==> config.mk <==
export PLATFORM = asap7
export DESIGN_NAME = spi_cmd_rx
export DESIGN_NICKNAME = d
export VERILOG_FILES = /design/src/rtl/spi_cmd_rx.sv
export SDC_FILE = /design/constraint.sdc
export NUM_CORES = 1
export LEC_CHECK = 0
export BUFFER_PORTS_ARGS = -buffer_cell BUFx2_ASAP7_75t_R
export CORE_MARGIN = 1.2
export CORE_UTILIZATION = 59
export CORNER = TC
export CTS_CLUSTER_DIAMETER = 50
export DETAILED_ROUTE_END_ITERATION = 10
export HOLD_SLACK_MARGIN = 12.0
export PLACE_DENSITY_LB_ADDON = 0.05
export SETUP_SLACK_MARGIN = 40.0
export SYNTH_ARGS = -nofsm -noshare
export SYNTH_HDL_FRONTEND = slang
export SYNTH_SLANG_ARGS = --single-unit
==> constraint.sdc <==
# times in ps, capacitances in fF
create_clock -name spi_clk_i -period 420 [get_ports spi_clk_i]
set_input_delay 21 -clock spi_clk_i [delete_from_list [all_inputs] [get_ports spi_clk_i]]
set_output_delay 21 -clock spi_clk_i [all_outputs]
set_load 1 [all_outputs]
==> src/rtl/spi_cmd_rx.sv <==
// SPI/QPI command receiver: decodes register and memory write frames
// clocked by the SPI clock, with a runtime standard/quad lane switch.
module spi_cmd_rx (
  input  logic        spi_clk_i,
  input  logic        rst_n,
  input  logic        spi_cs_i,
  input  logic        spi_sdi0_i,
  input  logic        spi_sdi1_i,
  input  logic        spi_sdi2_i,
  input  logic        spi_sdi3_i,
  output logic        qpi_en_o,
  output logic        reg_wr_o,
  output logic        reg_sel_o,
  output logic [7:0]  reg_wdata_o,
  output logic        mem_wr_o,
  output logic [31:0] mem_addr_o,
  output logic [31:0] mem_wdata_o,
  output logic        cmd_err_o,
  output logic        busy_o
);

  typedef enum logic [2:0] {
    IDLE, CMD, REG_DATA, ADDR, DATA, DONE, IGNORE
  } state_e;

  state_e      state_q, state_d;
  logic [5:0]  cnt_q, cnt_d;
  logic [31:0] sh_q, sh_d;
  logic        armed_q, armed_d;
  logic        sel_q, sel_d;
  logic        pend_q, pend_d;
  logic        qpi_q, qpi_d;
  logic        reg_wr_q, reg_wr_d;
  logic        reg_sel_q, reg_sel_d;
  logic [7:0]  reg_wdata_q, reg_wdata_d;
  logic        mem_wr_q, mem_wr_d;
  logic [31:0] mem_addr_q, mem_addr_d;
  logic [31:0] mem_wdata_q, mem_wdata_d;
  logic        err_q, err_d;

  logic [3:0]  nib;
  logic [5:0]  inc, cnt_nx;
  logic [31:0] sh_nx;
  logic        wide, field_end;
  logic        is_reg, is_mem;

  assign nib    = {spi_sdi3_i, spi_sdi2_i, spi_sdi1_i, spi_sdi0_i};
  assign inc    = qpi_q ? 6'd4 : 6'd1;
  assign cnt_nx = cnt_q + inc;
  assign sh_nx  = qpi_q ? {sh_q[27:0], nib} : {sh_q[30:0], spi_sdi0_i};
  assign wide   = (state_q == ADDR) || (state_q == DATA);
  assign field_end = (cnt_nx == (wide ? 6'd32 : 6'd8));
  assign is_reg = (sh_nx[7:0] == 8'h01) || (sh_nx[7:0] == 8'h11);
  assign is_mem = (sh_nx[7:0] == 8'h02);

  always_ff @(posedge spi_clk_i or negedge rst_n) begin
    if (!rst_n) state_q <= IDLE;
    else        state_q <= state_d;
  end

  always_comb begin
    state_d = state_q;
    if (spi_cs_i) begin
      state_d = IDLE;
    end else begin
      unique case (state_q)
        IDLE:     if (armed_q) state_d = CMD;
        CMD:      if (field_end) begin
                    if (is_reg)      state_d = REG_DATA;
                    else if (is_mem) state_d = ADDR;
                    else             state_d = IGNORE;
                  end
        REG_DATA: if (field_end) state_d = DONE;
        ADDR:     if (field_end) state_d = DATA;
        DATA:     if (field_end) state_d = DONE;
        default:  state_d = state_q;
      endcase
    end
  end

  always_comb begin
    cnt_d       = cnt_q;
    sh_d        = sh_q;
    armed_d     = armed_q;
    sel_d       = sel_q;
    pend_d      = pend_q;
    qpi_d       = qpi_q;
    reg_wr_d    = 1'b0;
    mem_wr_d    = 1'b0;
    err_d       = 1'b0;
    reg_sel_d   = reg_sel_q;
    reg_wdata_d = reg_wdata_q;
    mem_addr_d  = mem_addr_q;
    mem_wdata_d = mem_wdata_q;
    if (spi_cs_i) begin
      // Frame boundary: the pending lane mode becomes live here only
      cnt_d   = '0;
      armed_d = 1'b1;
      qpi_d   = pend_q;
    end else begin
      unique case (state_q)
        IDLE: if (armed_q) begin
          sh_d  = sh_nx;
          cnt_d = cnt_nx;
        end
        CMD: begin
          sh_d  = sh_nx;
          cnt_d = field_end ? 6'd0 : cnt_nx;
          if (field_end) begin
            sel_d = sh_nx[4];
            err_d = !is_reg && !is_mem;
          end
        end
        REG_DATA: begin
          sh_d  = sh_nx;
          cnt_d = field_end ? 6'd0 : cnt_nx;
          if (field_end) begin
            reg_wr_d    = 1'b1;
            reg_sel_d   = sel_q;
            reg_wdata_d = sh_nx[7:0];
            if (!sel_q) pend_d = sh_nx[0];
          end
        end
        ADDR: begin
          sh_d  = sh_nx;
          cnt_d = field_end ? 6'd0 : cnt_nx;
          if (field_end) mem_addr_d = sh_nx;
        end
        DATA: begin
          sh_d  = sh_nx;
          cnt_d = field_end ? 6'd0 : cnt_nx;
          if (field_end) begin
            mem_wr_d    = 1'b1;
            mem_wdata_d = sh_nx;
          end
        end
        default: ;
      endcase
    end
  end

  always_ff @(posedge spi_clk_i or negedge rst_n) begin
    if (!rst_n) begin
      cnt_q       <= '0;
      sh_q        <= '0;
      armed_q     <= 1'b0;
      sel_q       <= 1'b0;
      pend_q      <= 1'b0;
      qpi_q       <= 1'b0;
      reg_wr_q    <= 1'b0;
      reg_sel_q   <= 1'b0;
      reg_wdata_q <= '0;
      mem_wr_q    <= 1'b0;
      mem_addr_q  <= '0;
      mem_wdata_q <= '0;
      err_q       <= 1'b0;
    end else begin
      cnt_q       <= cnt_d;
      sh_q        <= sh_d;
      armed_q     <= armed_d;
      sel_q       <= sel_d;
      pend_q      <= pend_d;
      qpi_q       <= qpi_d;
      reg_wr_q    <= reg_wr_d;
      reg_sel_q   <= reg_sel_d;
      reg_wdata_q <= reg_wdata_d;
      mem_wr_q    <= mem_wr_d;
      mem_addr_q  <= mem_addr_d;
      mem_wdata_q <= mem_wdata_d;
      err_q       <= err_d;
    end
  end

  assign qpi_en_o    = qpi_q;
  assign reg_wr_o    = reg_wr_q;
  assign reg_sel_o   = reg_sel_q;
  assign reg_wdata_o = reg_wdata_q;
  assign mem_wr_o    = mem_wr_q;
  assign mem_addr_o  = mem_addr_q;
  assign mem_wdata_o = mem_wdata_q;
  assign cmd_err_o   = err_q;
  assign busy_o      = (state_q != IDLE);

endmodule

# Yosys cells after proc, flatten, opt, wreduce, memory -nomap -nowiden
# Cells that the tools add are included.
[word_totals] reg_bits=120 mem_bits_ro=0 in_bits=7 latchBits=0 elab_cells=75 ram_bits=0 output_inout_bits=78 mem_count=0
[op_classes] n_addsub=1 shift=0 reduce_logical=20 bitwise=2 div_mod_pow=0 eq_ne=13 n_lt_le_gt_ge=0 n_mul=0 n_mux=25
[ops] cell="31-bit one-hot mux with 2 select lines" n=1
[ops] cell="32-bit two-way mux" n=1
[ops] cell="31-bit two-way mux" n=1
[ops] cell="3-bit two-way mux" n=8
[ops] cell="6-bit two-way mux" n=4
[ops] cell="3-bit AND reduction" n=5
[ops] cell="3-bit one-hot mux with 4 select lines" n=1
[ops] cell="6-bit one-hot mux with 2 select lines" n=1
[ops] cell="3-bit inequality test (second input constant)" n=3
[ops] cell="8-bit by 1-bit == test with 1-bit output (second input constant)" n=1
[ops] cell="8-bit by 2-bit == test with 1-bit output (second input constant)" n=1
[ops] cell="8-bit by 5-bit == test with 1-bit output (second input constant)" n=1
[ops] cell="1-bit two-way mux" n=8
[ops] cell="6-bit by 3-bit adder with 6-bit output" n=1
[ops] cell="3-bit by 2-bit == test with 1-bit output (second input constant)" n=2
[ops] cell="6-bit == test" n=1
[ops] cell="3-bit nonzero test" n=2
[ops] cell="5-bit AND reduction" n=1
[ops] cell="5-bit nonzero test" n=1
[ops] cell="4-bit AND reduction" n=1
[ops] cell="4-bit OR reduction" n=1
[ops] cell="3-bit by 1-bit == test with 1-bit output (second input constant)" n=1
[ops] cell="3-bit == test (second input constant)" n=1
[ops] cell="3-bit logical NOT" n=1
[ops] cell="other kinds (9)" n=12

# Depth between registers and ports, before layout
# Gate-level depths: netlist of the first run.
[logic_depth] word_depth=8 depth_mapped=9 ltp_nobuf=6

# Least setup slack after synthesis of the first run
# No wires, ideal clock.
[synth_path] path_kind="reg-to-reg" from="register cnt_q[0]" to="register mem_addr_q[1], in the netlist mem_addr_o[1]" t_arrival_ps=312.1 required_time_ps=401.2 stages_incl_launch_ff=9 n_path_buf=2 setup_time_ps=18.8 synth_period_minus_slack_ps=331.0 setup_slack_ps=89.0 path_cell_list="DFFASRHQNx1 > OA21x2 > OR5x1 > AO221x1 > AO211x2 > BUFx6f > BUFx6f > NAND2x1 > OA21x2"
[synth_between] elab_chain_len=3
[synth_lines] item="start, declared" line="27" text="logic [5:0] cnt_q, cnt_d;"
[synth_lines] item="start signal, assigned" line="158" text="cnt_q <= cnt_d;"
[synth_lines] item="6-bit by 3-bit adder with 6-bit output" line="49" text="assign cnt_nx = cnt_q + inc;"
[synth_lines] item="6-bit == test" line="52" text="assign field_end = (cnt_nx == (wide ? 6'd32 : 6'd8));"
[synth_lines] item="3-bit AND reduction (no source line)"
[synth_lines] item="end signal, assigned" line="168" text="mem_addr_q <= mem_addr_d;"
[synth_lines] item="end, declared" line="37" text="logic [31:0] mem_addr_q, mem_addr_d;"
# No other way between the ends.
# A chain may end at the register's enable or synchronous reset.

# Worst setup path after layout of the first run
[layout_path] from="register state_q[1]" to="register mem_addr_q[19], in the netlist mem_addr_o[19]"
[layout_between] elab_chain_len=5 elab_cells_between_ends=6 classes_between="3 x eq/ne; 1 x mux; 2 x reduce/logical"
[layout_lines] item="start, declared" line="26" text="state_e state_q, state_d;"
[layout_lines] item="start signal, assigned" line="58" text="else state_q <= state_d;"
[layout_lines] item="3-bit by 2-bit == test with 1-bit output or 3-bit == test (tied branches)" line="51, 101"
[layout_lines] item="1-bit logical OR" line="51" text="assign wide = (state_q == ADDR) || (state_q == DATA);"
[layout_lines] item="6-bit two-way mux" line="52"
[layout_lines] item="6-bit == test" line="52"
[layout_lines] item="3-bit AND reduction (no source line) *"
# Mark *: on every way between the ends. The rest lies on a longest branch, timed or not.

==> results of run 1 <==
synthesized netlist by cell type, types with 7 or more instances:
| master | count | share of area |
|---|---|---|
| OA21x2 | 79 | 0.090 |
| NAND2x1 | 72 | 0.070 |
| AOI21x1 | 7 | 0.0091 |
| NOR2x1 | 11 | 0.011 |
| DFFASRHQNx1 | 120 | 0.51 |
| AO21x1 | 44 | 0.043 |
| AND2x2 | 64 | 0.062 |
| BUFx2 | 21 | 0.017 |
| OR2x2 | 12 | 0.012 |
| AND3x1 | 8 | 0.0078 |
| BUFx6f | 8 | 0.013 |
| AO21x2 | 28 | 0.032 |
| INVx1 | 115 | 0.056 |
| OR3x1 | 9 | 0.0088 |
registers in the layout, summed over array words and instances, names as in the netlist, 3 cells and up:
signal and cells:
state_q 3, cnt_q 6, reg_wdata_o 8, mem_wdata_o 32, sh_q 31, mem_addr_o 32
where the power goes:
group	internal [mW]	switching, mW	total (mW)
Clock	0.235	0.128	0.363
Sequential	0.439	0.0716	0.511
Combinational	0.280	0.248	0.528
Total	0.954	0.448	1.40
area by class of cell:
type	count	area, sq um	area share
clock buffers	27	4.899	0.04563
well taps	90	2.624	0.02444
clock inverters	1	0.07290	0.0006790
tie cells	120	5.249	0.04889
inverters	116	5.103	0.04753
multi-input cells	367	35.56	0.3312
flip-flops and latches	120	45.49	0.4237
repair buffers	110	8.369	0.07795
final timing paths:
kind	start	end	depth (start not counted)	slack [ps]
max reg2reg	state_q[1]$_DFFE_PN0P_	mem_addr_o[19]$_DFFE_PN0P_	7	54
min	spi_cs_i	state_q[0]$_DFFE_PN0P_	4	17
max in group asynchronous	rst_n	cmd_err_o$_DFF_PN0_	5	309
min reg2reg	armed_q$_DFFE_PN0P_	armed_q$_DFFE_PN0P_	1	57
min in group asynchronous	rst_n	cnt_q[1]$_DFFE_PN0P_	6	28
max	state_q[1]$_DFFE_PN0P_	mem_addr_o[19]$_DFFE_PN0P_	7	54
routing by layer:
| metal | global-route usage | part of all wire | wire length, um | up-vias |
|---|---|---|---|---|
| M1 | - | - | - | 2311 |
| M2 | 0.2267 | 0.36 | 616 | 3418 |
| M3 | 0.2088 | 0.51 | 881 | 394 |
| M4 | 0.02713 | 0.098 | 169 | 75 |
| M5 | 0.02872 | 0.027 | 47 | 0 |
| M6 | 0 | 0 | 0 | 0 |
| M7 | 0 | 0 | 0 | - |
cell families after synthesis:
logic type      Yosys count  share of synthesized area
simple gates            190                     0.1886
compound gates          172                     0.1991
buf+inv                 153                    0.09546
flops                   120                     0.5074
xor+xnor                  5                   0.008945
other cells               1                  0.0004879
critical path: stages, from the launching register on:
cell and delay (ps):
DFFASRHQNx1 96, AND2x2 47, AND2x2 23, OR4x1 51, AO211x2 39, BUFx6f 36
NAND2x1 20, OA21x2 24
cells in the final DEF, fill, tap and decap left out, drive strengths merged:
cell type,Yosys,layout
NAND2,72,72
AO32,1,1
OR3,9,9
TIEHI,1,120
AND3,8,8
DFFASRHQN,120,120
AO21,72,72
OA21,79,79
NOR2,11,11
AOI211,2,2
AND4,6,6
OR5,1,1
INV,116,117
AO211,3,3
XNOR2,2,2
AO22,1,1
AND2,64,64
AND5,1,1
OR2,12,12
OR4,5,5
NOR3,1,1
AOI221,1,1
AO221,1,1
OA211,2,2
XOR2,3,3
AOI21,7,7
OAI21,2,2
AOI22,1,1
BUF,37,137
==> impl_table.tex, run 1 <==
\begin{tabular}{lr}
\hline
Metric & Value \\
\hline
\multicolumn{2}{l}{\textbf{Routing}} \\
Mean routed wirelength per cell & 1.804 um \\
Initial drt markers & 101 \\
First-pass iteration count of the detailed router & 4 \\
Total number of vias & 6198 \\
Number of nets with antenna violations after routing & 0 \\
Post-route DRC & 0 \\
DR vias/cell & 6.517 \\
Total wire length after detailed routing & 1716 um \\
\multicolumn{2}{l}{\textbf{STA}} \\
Final Hold Slack & 17.36 ps \\
Slew at the pin closest to its max-slew limit & 249.8 ps \\
Relative slew slack & 0.2193 \\
Count of endpoints failing setup in the final report & 0 \\
Final Cycle Share & 0.8723 \\
Peak Freq & 2.729 GHz \\
Total count of max-transition violations in the final report & 0 \\
Final hold violation count & 0 \\
Post-layout min period & 366.4 ps \\
Setup TNS & 0 ps \\
RSZ-0062 raised after global routing & no \\
Post-Route Skew & 5.115 ps \\
Final setup slack of the worst path & 53.63 ps \\
\multicolumn{2}{l}{\textbf{Final layout}} \\
Number of antenna repair diodes & 0 \\
Core occupancy in the finished layout & 0.7209 \\
Final design instance area without fill & 107.4 sq um \\
Layout overhead on the synthesized area & 19.76\% \\
Fraction of final layout cells sized beyond drive strength 1 & 0.3856 \\
Final non-filler cell total & 951 \\
Fillers & 806 \\
\# nets final & 859 \\
\multicolumn{2}{l}{\textbf{Clock network}} \\
CTS Root Cell & BUFx4 \\
Later-pin clock latency in the skew report & 82 ps \\
Worst-case clock buffer depth & 2 \\
TritonCTS clock tree & built \\
H-tree depth & 4 \\
Post-CTS setup buffers & 0 \\
Num CTS Buffers & 17 \\
Post-CTS Hold Fix Bufs & 14 \\
Clock transition at the register clock pins on the worst setup and hold paths after CTS & 14 ps \\
Number of sinks on the clock net & 120 \\
Count of cells resized by post-cts repair & 0 \\
\multicolumn{2}{l}{\textbf{Place}} \\
Post-Place Setup Slack & 64.10 ps \\
Post-detailed-placement half-perimeter wirelength & 1197 um \\
Placed cell count & 908 \\
Routability congestion estimate from global placement & 0.5541 \\
Number of input and output port buffers inserted & 84 \\
Placed cell areas & 101.3 sq um \\
\multicolumn{2}{l}{\textbf{Global route}} \\
Largest net degree at the start of global routing & 55 \\
First-pass GRT wire length & 2793 um \\
Combined global-route utilization of all metal layers & 0.1004 \\
GRT Residual Overflow & 0 \\
Number of global-route vias before repair & 5777 \\
\multicolumn{2}{l}{\textbf{Critical path}} \\
Required time at the worst-slack endpoint & 482 ps \\
Startpoint Class & flop \\
Critical Path AT & 428 ps \\
Type of destination of the critical path & flop \\
Category of the most critical setup path & reg -> reg \\
Top fanout value on the critical path & 34 \\
\multicolumn{2}{l}{\textbf{Synth}} \\
Synth warnings & 1 \\
Cells after synthesis & 641 \\
Average instance area after synthesis & 0.1399 sq um \\
Sequential fraction of the synthesis area & 0.5074 \\
Flip-flop and latch count after synthesis & 120 \\
Count of unique library cells instantiated by Yosys & 34 \\
Synth Flop Type & DFFASRHQNx1 \\
FFs w/ async S/R, synth & 1.000 \\
Synthesized area & 89.65 sq um \\
\multicolumn{2}{l}{\textbf{Outcome}} \\
Result of the run & completed \\
\multicolumn{2}{l}{\textbf{Pwr}} \\
Peak VDD IR & 3690 uV \\
Areal power density over the cells & 13060 nW/um\^{}2 \\
Leak & 88.97 nW \\
Power, Total & 1.402 mW \\
\multicolumn{2}{l}{\textbf{Floorplan}} \\
Die height & 14.73 um \\
Count of standard-cell rows & 45 \\
Horizontal extent of the die & 14.73 um \\
Initial core utilization & 0.6020 \\
Area of the die & 216.9 sq um \\
Floorplan core area & 148.9 sq um \\
Number of ports placed on the die boundary & 85 \\
\multicolumn{2}{l}{\textbf{Flow run}} \\
Maxcap violations & 0 \\
\multicolumn{2}{l}{\textbf{Worst hold path}} \\
Class of the tightest hold or removal check & in -> reg \\
\hline
\end{tabular}
(Power assumes the default switching activity.)
==> inputs of run 2 (changes only) <==
--- a/config.mk
+++ b/config.mk
@@ -5,6 +5,7 @@
 export SDC_FILE = /design/constraint.sdc
 export NUM_CORES = 1
 export LEC_CHECK = 0
+export ABC_AREA = 1
 export BUFFER_PORTS_ARGS = -buffer_cell BUFx2_ASAP7_75t_R
 export CORE_MARGIN = 1.2
 export CORE_UTILIZATION = 59
==> run 2 against run 1 <==
  * Non-clock buffer count up 43
  * Die area down 0.71%
  * Design area up 5.2%
  * Core utilization up 5.8 points
  * Clock power up 3%
  * First-iteration DRC count up 45%
  * Critical path type unchanged
  * Largest cell class unchanged
  * Highest routed layer unchanged
==> impl_table.tex, run 2 <==
\begin{tabular}{lr}
\hline
Metric & Value \\
\hline
\multicolumn{2}{l}{\textbf{Synth}} \\
Simple-gate share of the synthesized area & 0.1934 (was 0.1886) \\
Top post-synthesis cells by area & DFFASRHQNx1 (51\%), OAI21x1 (14\%), NAND2x1 (8.8\%), INVx1 (5.0\%), AO21x1 (3.7\%) (was DFFASRHQNx1 (51\%), OA21x2 (9.0\%), NAND2x1 (7.0\%), AND2x2 (6.2\%), INVx1 (5.6\%)) \\
Sequential fraction of the synthesis area & 0.5117 (was 0.5074) \\
Cells after synthesis & 610 (was 641) \\
Flip-flop and latch count after synthesis & 120 (unchanged) \\
Count of unique library cells instantiated by Yosys & 26 (was 34) \\
Cell type with the largest total area after synthesis & DFFASRHQNx1 (unchanged) \\
FFs w/ async S/R, synth & 1.000 (unchanged) \\
Most used standard cell by instance count after synthesis & DFFASRHQNx1 (unchanged) \\
Synthesized-area fraction occupied by xor and xnor cells & 0.01624 (was 0.008945) \\
Largest family of logic cells by synthesized area & compound AO/OA/AOI/OAI gates (unchanged) \\
Ranking of synthesized cells by instance count & DFFASRHQNx1 (120), OAI21x1 (105), INVx1 (102), NAND2x1 (89), AO21x1 (38) (was DFFASRHQNx1 (120), INVx1 (115), OA21x2 (79), NAND2x1 (72), AND2x2 (64)) \\
Synth warnings & 1 (unchanged) \\
Fraction of the mapped netlist area in compound gates & 0.1975 (was 0.1991) \\
Average instance area after synthesis & 0.1457 sq um (was 0.1399 sq um) \\
Post-synthesis share of cell area spent on full adders, half adders and majority gates & 0 (unchanged) \\
Area share of the largest cell type after synthesis & 0.5117 (was 0.5074) \\
Synth Flop Type & DFFASRHQNx1 (unchanged) \\
Synthesized area & 88.89 sq um (was 89.65 sq um) \\
\multicolumn{2}{l}{\textbf{Routing}} \\
Initial drt markers & 146 (was 101) \\
Mean routed wirelength per cell & 1.834 um (was 1.804 um) \\
First-pass iteration count of the detailed router & 6 (was 4) \\
Post-route DRC & 0 (unchanged) \\
DR vias/cell & 6.377 (was 6.517) \\
Total wire length after detailed routing & 1779 um (was 1716 um) \\
Total number of vias & 6186 (was 6198) \\
Number of nets with antenna violations after routing & 0 (unchanged) \\
\multicolumn{2}{l}{\textbf{STA}} \\
Peak Freq & 2.618 GHz (was 2.729 GHz) \\
Relative slew slack & 0.4293 (was 0.2193) \\
Final hold violation count & 0 (unchanged) \\
Final setup slack of the worst path & 38.05 ps (was 53.63 ps) \\
Post-layout min period & 382.0 ps (was 366.4 ps) \\
Post-Route Skew & 6.556 ps (was 5.115 ps) \\
RSZ-0062 raised after global routing & yes (was no) \\
Count of endpoints failing setup in the final report & 0 (unchanged) \\
Final Cycle Share & 0.9094 (was 0.8723) \\
Total count of max-transition violations in the final report & 0 (unchanged) \\
Final Hold Slack & 17.69 ps (was 17.36 ps) \\
Slew at the pin closest to its max-slew limit & 182.6 ps (was 249.8 ps) \\
Setup TNS & 0 ps (unchanged) \\
\multicolumn{2}{l}{\textbf{Worst hold path}} \\
Worst Min Path Start & spi\_sdi2\_i (was spi\_cs\_i) \\
Endpoint of the worst hold-timing path & reg\_wdata\_o[2]\$\_DFFE\_PN0P\_ (was state\_q[0]\$\_DFFE\_PN0P\_) \\
Cells on Worst Hold Path & 5 (was 4) \\
Class of the tightest hold or removal check & in -> reg (unchanged) \\
\multicolumn{2}{l}{\textbf{Final layout}} \\
Number of antenna repair diodes & 0 (unchanged) \\
Layout overhead on the synthesized area & 27.01\% (was 19.76\%) \\
Fraction of final layout cells sized beyond drive strength 1 & 0.2721 (was 0.3856) \\
\# nets final & 876 (was 859) \\
Final design instance area without fill & 112.9 sq um (was 107.4 sq um) \\
Fillers & 693 (was 806) \\
Commonest non-fill, non-tap cells in the layout & DFFASRHQNx1 (120), TIEHIx1 (120), OAI21x1 (105) (was DFFASRHQNx1 (120), TIEHIx1 (120), INVx1 (115)) \\
\multicolumn{2}{l}{\textbf{Critical path}} \\
Worst setup path start & state\_q[0]\$\_DFFE\_PN0P\_ (was state\_q[1]\$\_DFFE\_PN0P\_) \\
Critical Path AT & 446 ps (was 428 ps) \\
Required time at the worst-slack endpoint & 484 ps (was 482 ps) \\
Startpoint Class & flop (unchanged) \\
Category of the most critical setup path & reg -> reg (unchanged) \\
Worst reg2reg setup slack & 38 ps (was 54 ps) \\
Type of destination of the critical path & flop (unchanged) \\
Startpoint of the most critical register-to-register path & state\_q[0]\$\_DFFE\_PN0P\_ (was state\_q[1]\$\_DFFE\_PN0P\_) \\
Capture point of the worst reg-to-reg path & mem\_wdata\_o[6]\$\_DFFE\_PN0P\_ (was mem\_addr\_o[19]\$\_DFFE\_PN0P\_) \\
Top fanout value on the critical path & 12 (was 34) \\
Reg2Reg Depth & 13 (was 7) \\
\multicolumn{2}{l}{\textbf{Clock network}} \\
CTS Root Cell & BUFx4 (unchanged) \\
Clock transition at the register clock pins on the worst setup and hold paths after CTS & 15 ps (was 14 ps) \\
H-tree depth & 4 (unchanged) \\
Later-pin clock latency in the skew report & 85 ps (was 82 ps) \\
Worst-case clock buffer depth & 2 (unchanged) \\
TritonCTS clock tree & built (unchanged) \\
Num CTS Buffers & 17 (unchanged) \\
Number of sinks on the clock net & 120 (unchanged) \\
\multicolumn{2}{l}{\textbf{Global route}} \\
Number of global-route vias before repair & 5660 (was 5777) \\
First-pass GRT wire length & 2808 um (was 2793 um) \\
Largest net degree at the start of global routing & 93 (was 55) \\
GRT Residual Overflow & 0 (unchanged) \\
Combined global-route utilization of all metal layers & 0.1029 (was 0.1004) \\
\multicolumn{2}{l}{\textbf{Floorplan}} \\
Die height & 14.67 um (was 14.73 um) \\
Horizontal extent of the die & 14.67 um (was 14.73 um) \\
Count of standard-cell rows & 44 (was 45) \\
Number of ports placed on the die boundary & 85 (unchanged) \\
Area of the die & 215.3 sq um (was 216.9 sq um) \\
Floorplan core area & 145.0 sq um (was 148.9 sq um) \\
Initial core utilization & 0.6131 (was 0.6020) \\
\multicolumn{2}{l}{\textbf{Pwr}} \\
Leak & 94.99 nW (was 88.97 nW) \\
Areal power density over the cells & 9562 nW/um\^{}2 (was 13060 nW/um\^{}2) \\
Peak VDD IR & 3802 uV (was 3690 uV) \\
Power, Total & 1.080 mW (was 1.402 mW) \\
\multicolumn{2}{l}{\textbf{Place}} \\
Post-Place Setup Slack & 23.31 ps (was 64.10 ps) \\
Number of input and output port buffers inserted & 84 (unchanged) \\
Post-detailed-placement half-perimeter wirelength & 1186 um (was 1197 um) \\
Routability congestion estimate from global placement & 0.5333 (was 0.5541) \\
Placed cell areas & 102.2 sq um (was 101.3 sq um) \\
\multicolumn{2}{l}{\textbf{Outcome}} \\
Result of the run & completed (unchanged) \\
\multicolumn{2}{l}{\textbf{Flow run}} \\
Maxcap violations & 0 (unchanged) \\
\hline
\end{tabular}
[run 2: through the flow]
step,utilization,instances
after CTS,0.7564,944
after global placement,0.7050,887
after global routing,0.7788,970
after detailed placement,0.7050,887
final,0.7788,970
after floorplan,-,729
[run 2: worst max-delay path by stage]
stage,endpoint,slack (ps),cells after the start
after global placement,mem_addr_o[30]$_DFFE_PN0P_,34,10
after CTS,mem_wdata_o[27]$_DFFE_PN0P_,37,13
after global routing,mem_wdata_o[17]$_DFFE_PN0P_,32,13
final,mem_wdata_o[6]$_DFFE_PN0P_,38,13
after detailed placement,mem_wdata_o[12]$_DFFE_PN0P_,23,11
after floorplan,mem_wdata_o[7]$_DFFE_PN0P_,41,13
[run 2: cell type report]
| type | instances | area (sq um) | share of cell area |
|---|---|---|---|
| inverters | 102 | 4.491 | 0.03977 |
| well taps | 88 | 2.566 | 0.02273 |
| tie cells | 120 | 5.249 | 0.04649 |
| flip-flops and latches | 120 | 45.49 | 0.4029 |
| clock buffers | 23 | 4.534 | 0.04016 |
| multi-input cells | 355 | 36.38 | 0.3222 |
| clock inverters | 9 | 0.7144 | 0.006327 |
| repair buffers | 153 | 13.49 | 0.1194 |
[run 2: cell families (layout without fill, tap and decap cells)]
family	after synthesis	in the layout
AND/OR/NAND/NOR	186	186
AO/OA/AOI/OAI	160	160
buffers and inverters	134	287
flip-flops	120	120
XOR/XNOR	9	9
other	1	120
[run 2: what timing repair did]
| action | in CTS | in global routing |
|---|---|---|
| hold buffers | 14 | 1 |
| endpoints found under the setup margin | 60 | 61 |
| setup buffers | 11 | 24 |
| endpoints found under the hold margin | 43 | 4 |
| cloned | 0 | 1 |
| resized for setup | 2 | 12 |
| pin swaps | 2 | 6 |
[run 2: metal layers]
| layer | routed length, um | part of all wire | global-route usage |
|---|---|---|---|
| M4 | 180 | 0.10 | 0.03337 |
| M7 | 0 | 0 | 0 |
| M3 | 948 | 0.53 | 0.2153 |
| M6 | 0 | 0 | 0 |
| M2 | 601 | 0.34 | 0.2215 |
| M5 | 49 | 0.028 | 0.03211 |
[run 2: worst max-delay path, stage by stage, from the launching register on]
cell and delay [ps]:
DFFASRHQNx1 80, NAND2x1 29, NOR2x1 23, NOR2x1 25, INVx1 18, OAI21x1 12, NOR2x1 15, OAI21x1 22
NOR2x2 26, NAND2x2 27, BUFx6f 27, BUFx12f 25, NAND2x1 13, OAI21x1 9
[run 2: power by group]
group,leakage (nW),switching [mW],internal [mW],total [mW]
clock,7.53,0.144,0.230,0.374
combinational,69.7,0.206,0.155,0.360
sequential,17.8,0.0492,0.296,0.345
==> inputs of run 3 (changes only) <==
==> constraint.sdc (replaced) <==
# times in ps, capacitances in fF
create_clock -name spi_clk_i -period 430 [get_ports spi_clk_i]
set_input_delay 21.5 -clock spi_clk_i [delete_from_list [all_inputs] [get_ports spi_clk_i]]
set_output_delay 21.5 -clock spi_clk_i [all_outputs]
set_load 1 [all_outputs]
==> run 3 against run 2 <==
  * Die area did not move
  * Clock skew grew 2.0 ps
  * Sequential share of layout area up 1.2 points
  * Largest cell class unchanged
  * Largest power group unchanged
==> impl_table.tex, run 3 (same netlist as run 2, synthesis figures left out) <==
\begin{tabular}{lr}
\hline
Metric & Value \\
\hline
\multicolumn{2}{l}{\textbf{Global route}} \\
Largest net degree at the start of global routing & 77 (was 93) \\
Combined global-route utilization of all metal layers & 0.09948 (was 0.1029) \\
Number of global-route vias before repair & 5675 (was 5660) \\
First-pass GRT wire length & 2739 um (was 2808 um) \\
GRT Residual Overflow & 0 (unchanged) \\
\multicolumn{2}{l}{\textbf{STA}} \\
Post-layout min period & 396.3 ps (was 382.0 ps) \\
Setup TNS & 0 ps (unchanged) \\
Final hold violation count & 0 (unchanged) \\
Count of endpoints failing setup in the final report & 0 (unchanged) \\
Final setup slack of the worst path & 33.66 ps (was 38.05 ps) \\
Slew at the pin closest to its max-slew limit & 212.5 ps (was 182.6 ps) \\
Post-Route Skew & 8.565 ps (was 6.556 ps) \\
Total count of max-transition violations in the final report & 0 (unchanged) \\
Peak Freq & 2.523 GHz (was 2.618 GHz) \\
Final Cycle Share & 0.9217 (was 0.9094) \\
Relative slew slack & 0.3359 (was 0.4293) \\
RSZ-0062 raised after global routing & yes (unchanged) \\
\multicolumn{2}{l}{\textbf{Floorplan}} \\
Area of the die & 215.3 sq um (unchanged) \\
Horizontal extent of the die & 14.67 um (unchanged) \\
Die height & 14.67 um (unchanged) \\
Initial core utilization & 0.6131 (unchanged) \\
Floorplan core area & 145.0 sq um (unchanged) \\
Number of ports placed on the die boundary & 85 (unchanged) \\
Count of standard-cell rows & 44 (unchanged) \\
\multicolumn{2}{l}{\textbf{Routing}} \\
Number of nets with antenna violations after routing & 0 (unchanged) \\
Total number of vias & 5982 (was 6186) \\
Initial drt markers & 115 (was 146) \\
DR vias/cell & 6.405 (was 6.377) \\
Mean routed wirelength per cell & 1.770 um (was 1.834 um) \\
Routed wl M4 & 172 um (was 180 um) \\
WL M3 & 884 um (was 948 um) \\
First-pass iteration count of the detailed router & 4 (was 6) \\
Post-route DRC & 0 (unchanged) \\
Total wire length after detailed routing & 1653 um (was 1779 um) \\
Wire length on M2 & 556 um (was 601 um) \\
\multicolumn{2}{l}{\textbf{Critical path}} \\
Critical Path AT & 454 ps (was 446 ps) \\
Startpoint Class & flop (unchanged) \\
Category of the most critical setup path & reg -> reg (unchanged) \\
Worst reg2reg setup slack & 34 ps (was 38 ps) \\
Type of destination of the critical path & flop (unchanged) \\
Required time at the worst-slack endpoint & 487 ps (was 484 ps) \\
Top fanout value on the critical path & 31 (was 12) \\
\multicolumn{2}{l}{\textbf{Pwr}} \\
Combinational share of power & 0.323 (was 0.334) \\
Sequential share of power & 0.317 (was 0.320) \\
Internal power of the cells & 0.6833 mW (was 0.6805 mW) \\
Switching Fraction & 0.3544 (was 0.3696) \\
Leak & 86.22 nW (was 94.99 nW) \\
Areal power density over the cells & 9659 nW/um\^{}2 (was 9562 nW/um\^{}2) \\
Clock power share & 0.360 (was 0.347) \\
Switching pwr & 0.3750 mW (was 0.3990 mW) \\
Peak VDD IR & 3478 uV (was 3802 uV) \\
\multicolumn{2}{l}{\textbf{Outcome}} \\
Result of the run & completed (unchanged) \\
\multicolumn{2}{l}{\textbf{Clock network}} \\
TritonCTS clock tree & built (unchanged) \\
Number of sinks on the clock net & 120 (unchanged) \\
Num CTS Buffers & 17 (unchanged) \\
Later-pin clock latency in the skew report & 87 ps (was 85 ps) \\
CTS Root Cell & BUFx4 (unchanged) \\
H-tree depth & 4 (unchanged) \\
Clock transition at the register clock pins on the worst setup and hold paths after CTS & 14 ps (was 15 ps) \\
Worst-case clock buffer depth & 2 (unchanged) \\
\multicolumn{2}{l}{\textbf{Final layout}} \\
Final design instance area without fill & 109.6 sq um (was 112.9 sq um) \\
Number of antenna repair diodes & 0 (unchanged) \\
Fillers & 738 (was 693) \\
Layout overhead on the synthesized area & 23.27\% (was 27.01\%) \\
Commonest non-fill, non-tap cells in the layout & DFFASRHQNx1 (120), TIEHIx1 (120), OAI21x1 (105) (unchanged) \\
Fraction of final layout cells sized beyond drive strength 1 & 0.2494 (was 0.2721) \\
\# nets final & 841 (was 876) \\
\multicolumn{2}{l}{\textbf{Place}} \\
Routability congestion estimate from global placement & 0.5468 (was 0.5333) \\
Post-detailed-placement half-perimeter wirelength & 1138 um (was 1186 um) \\
Placed cell areas & 101.3 sq um (was 102.2 sq um) \\
Post-Place Setup Slack & 35.18 ps (was 23.31 ps) \\
Number of input and output port buffers inserted & 84 (unchanged) \\
\multicolumn{2}{l}{\textbf{Worst hold path}} \\
Class of the tightest hold or removal check & in -> reg (unchanged) \\
\multicolumn{2}{l}{\textbf{Flow run}} \\
Maxcap violations & 0 (unchanged) \\
\hline
\end{tabular}
[run 3: cell types whose count changed in the layout (fill, tap and decap cells not counted), sizes merged]
| cell | previous run | this run |
|---|---|---|
| BUF | 176 | 146 |
| INV | 111 | 105 |
[run 3: critical path, cell delays in order, from the launching register on]
cell,delay (ps)
DFFASRHQNx1,73
OAI21x1,36
BUFx3,31
NAND2x1,12
NOR2x1,15
OAI21x1,16
NOR2x1,16
OAI21x1,23
NOR2x2,25
NAND2x2,31
BUFx12f,25
NAND2x1,22
OAI21x1,11
[run 3: per-layer routing]
metal | share of wire | GRT usage | up-vias
M1 | - | - | 2234
M2 | 0.34 | 0.2128 | 3321
M3 | 0.53 | 0.2085 | 369
M4 | 0.10 | 0.03893 | 58
M5 | 0.024 | 0.02534 | 0
M6 | 0 | 0 | 0
M7 | 0 | 0 | -
[run 3: worst paths after layout]
kind | startpoint | cells after the start | endpoint
min in group asynchronous | rst_n | 5 | mem_wdata_o[5]$_DFFE_PN0P_
min reg2reg | sh_q[28]$_DFFE_PN0P_ | 1 | sh_q[28]$_DFFE_PN0P_
max in group asynchronous | rst_n | 5 | cnt_q[5]$_DFFE_PN0P_
max | qpi_en_o$_DFFE_PN0P_ | 12 | mem_wdata_o[21]$_DFFE_PN0P_
min | spi_sdi2_i | 5 | reg_wdata_o[2]$_DFFE_PN0P_
max reg2reg | qpi_en_o$_DFFE_PN0P_ | 12 | mem_wdata_o[21]$_DFFE_PN0P_
[run 3: final cells by class]
type | instances | area (sq um) | share of cell area
Sequential cell | 120 | 45.49 | 0.4151
Clock inverter | 3 | 0.2479 | 0.002262
Tie cell | 120 | 5.249 | 0.04790
Clock buffer | 28 | 5.190 | 0.04737
Tap cell | 88 | 2.566 | 0.02342
Inverter | 102 | 4.461 | 0.04071
Multi-Input combinational cell | 355 | 36.83 | 0.3361
Timing Repair Buffer | 118 | 9.550 | 0.08715
[run 3: timing repair]
item                                    CTS  global route
pin swaps                                 0             6
resized for setup                         4            16
endpoints found under the setup margin   27            63
setup buffers                             0             9
hold endpoints to repair                 59             0
hold buffers                             14             0
[run 3: stage by stage]
step | hold slack [ps] | total power, mW | instances | utilization
after floorplan | 0.3373 | 0.6172 | 729 | -
after global placement | 45.01 | 0.6602 | 880 | 0.6990
after detailed placement | 44.62 | 0.6654 | 880 | 0.6990
after CTS | 16.26 | 1.048 | 925 | 0.7444
after global routing | 14.72 | 1.095 | 934 | 0.7558
final | 17.10 | 1.058 | 934 | 0.7558
[run 3: power groups by stage]
stage,sequential [mW],clock [mW],combinational [mW]
floorplan,0.333,0,0.284
global placement,0.340,0,0.320
detailed placement,0.341,0,0.324
CTS,0.337,0.383,0.328
global route,0.339,0.396,0.359
finish,0.336,0.381,0.341
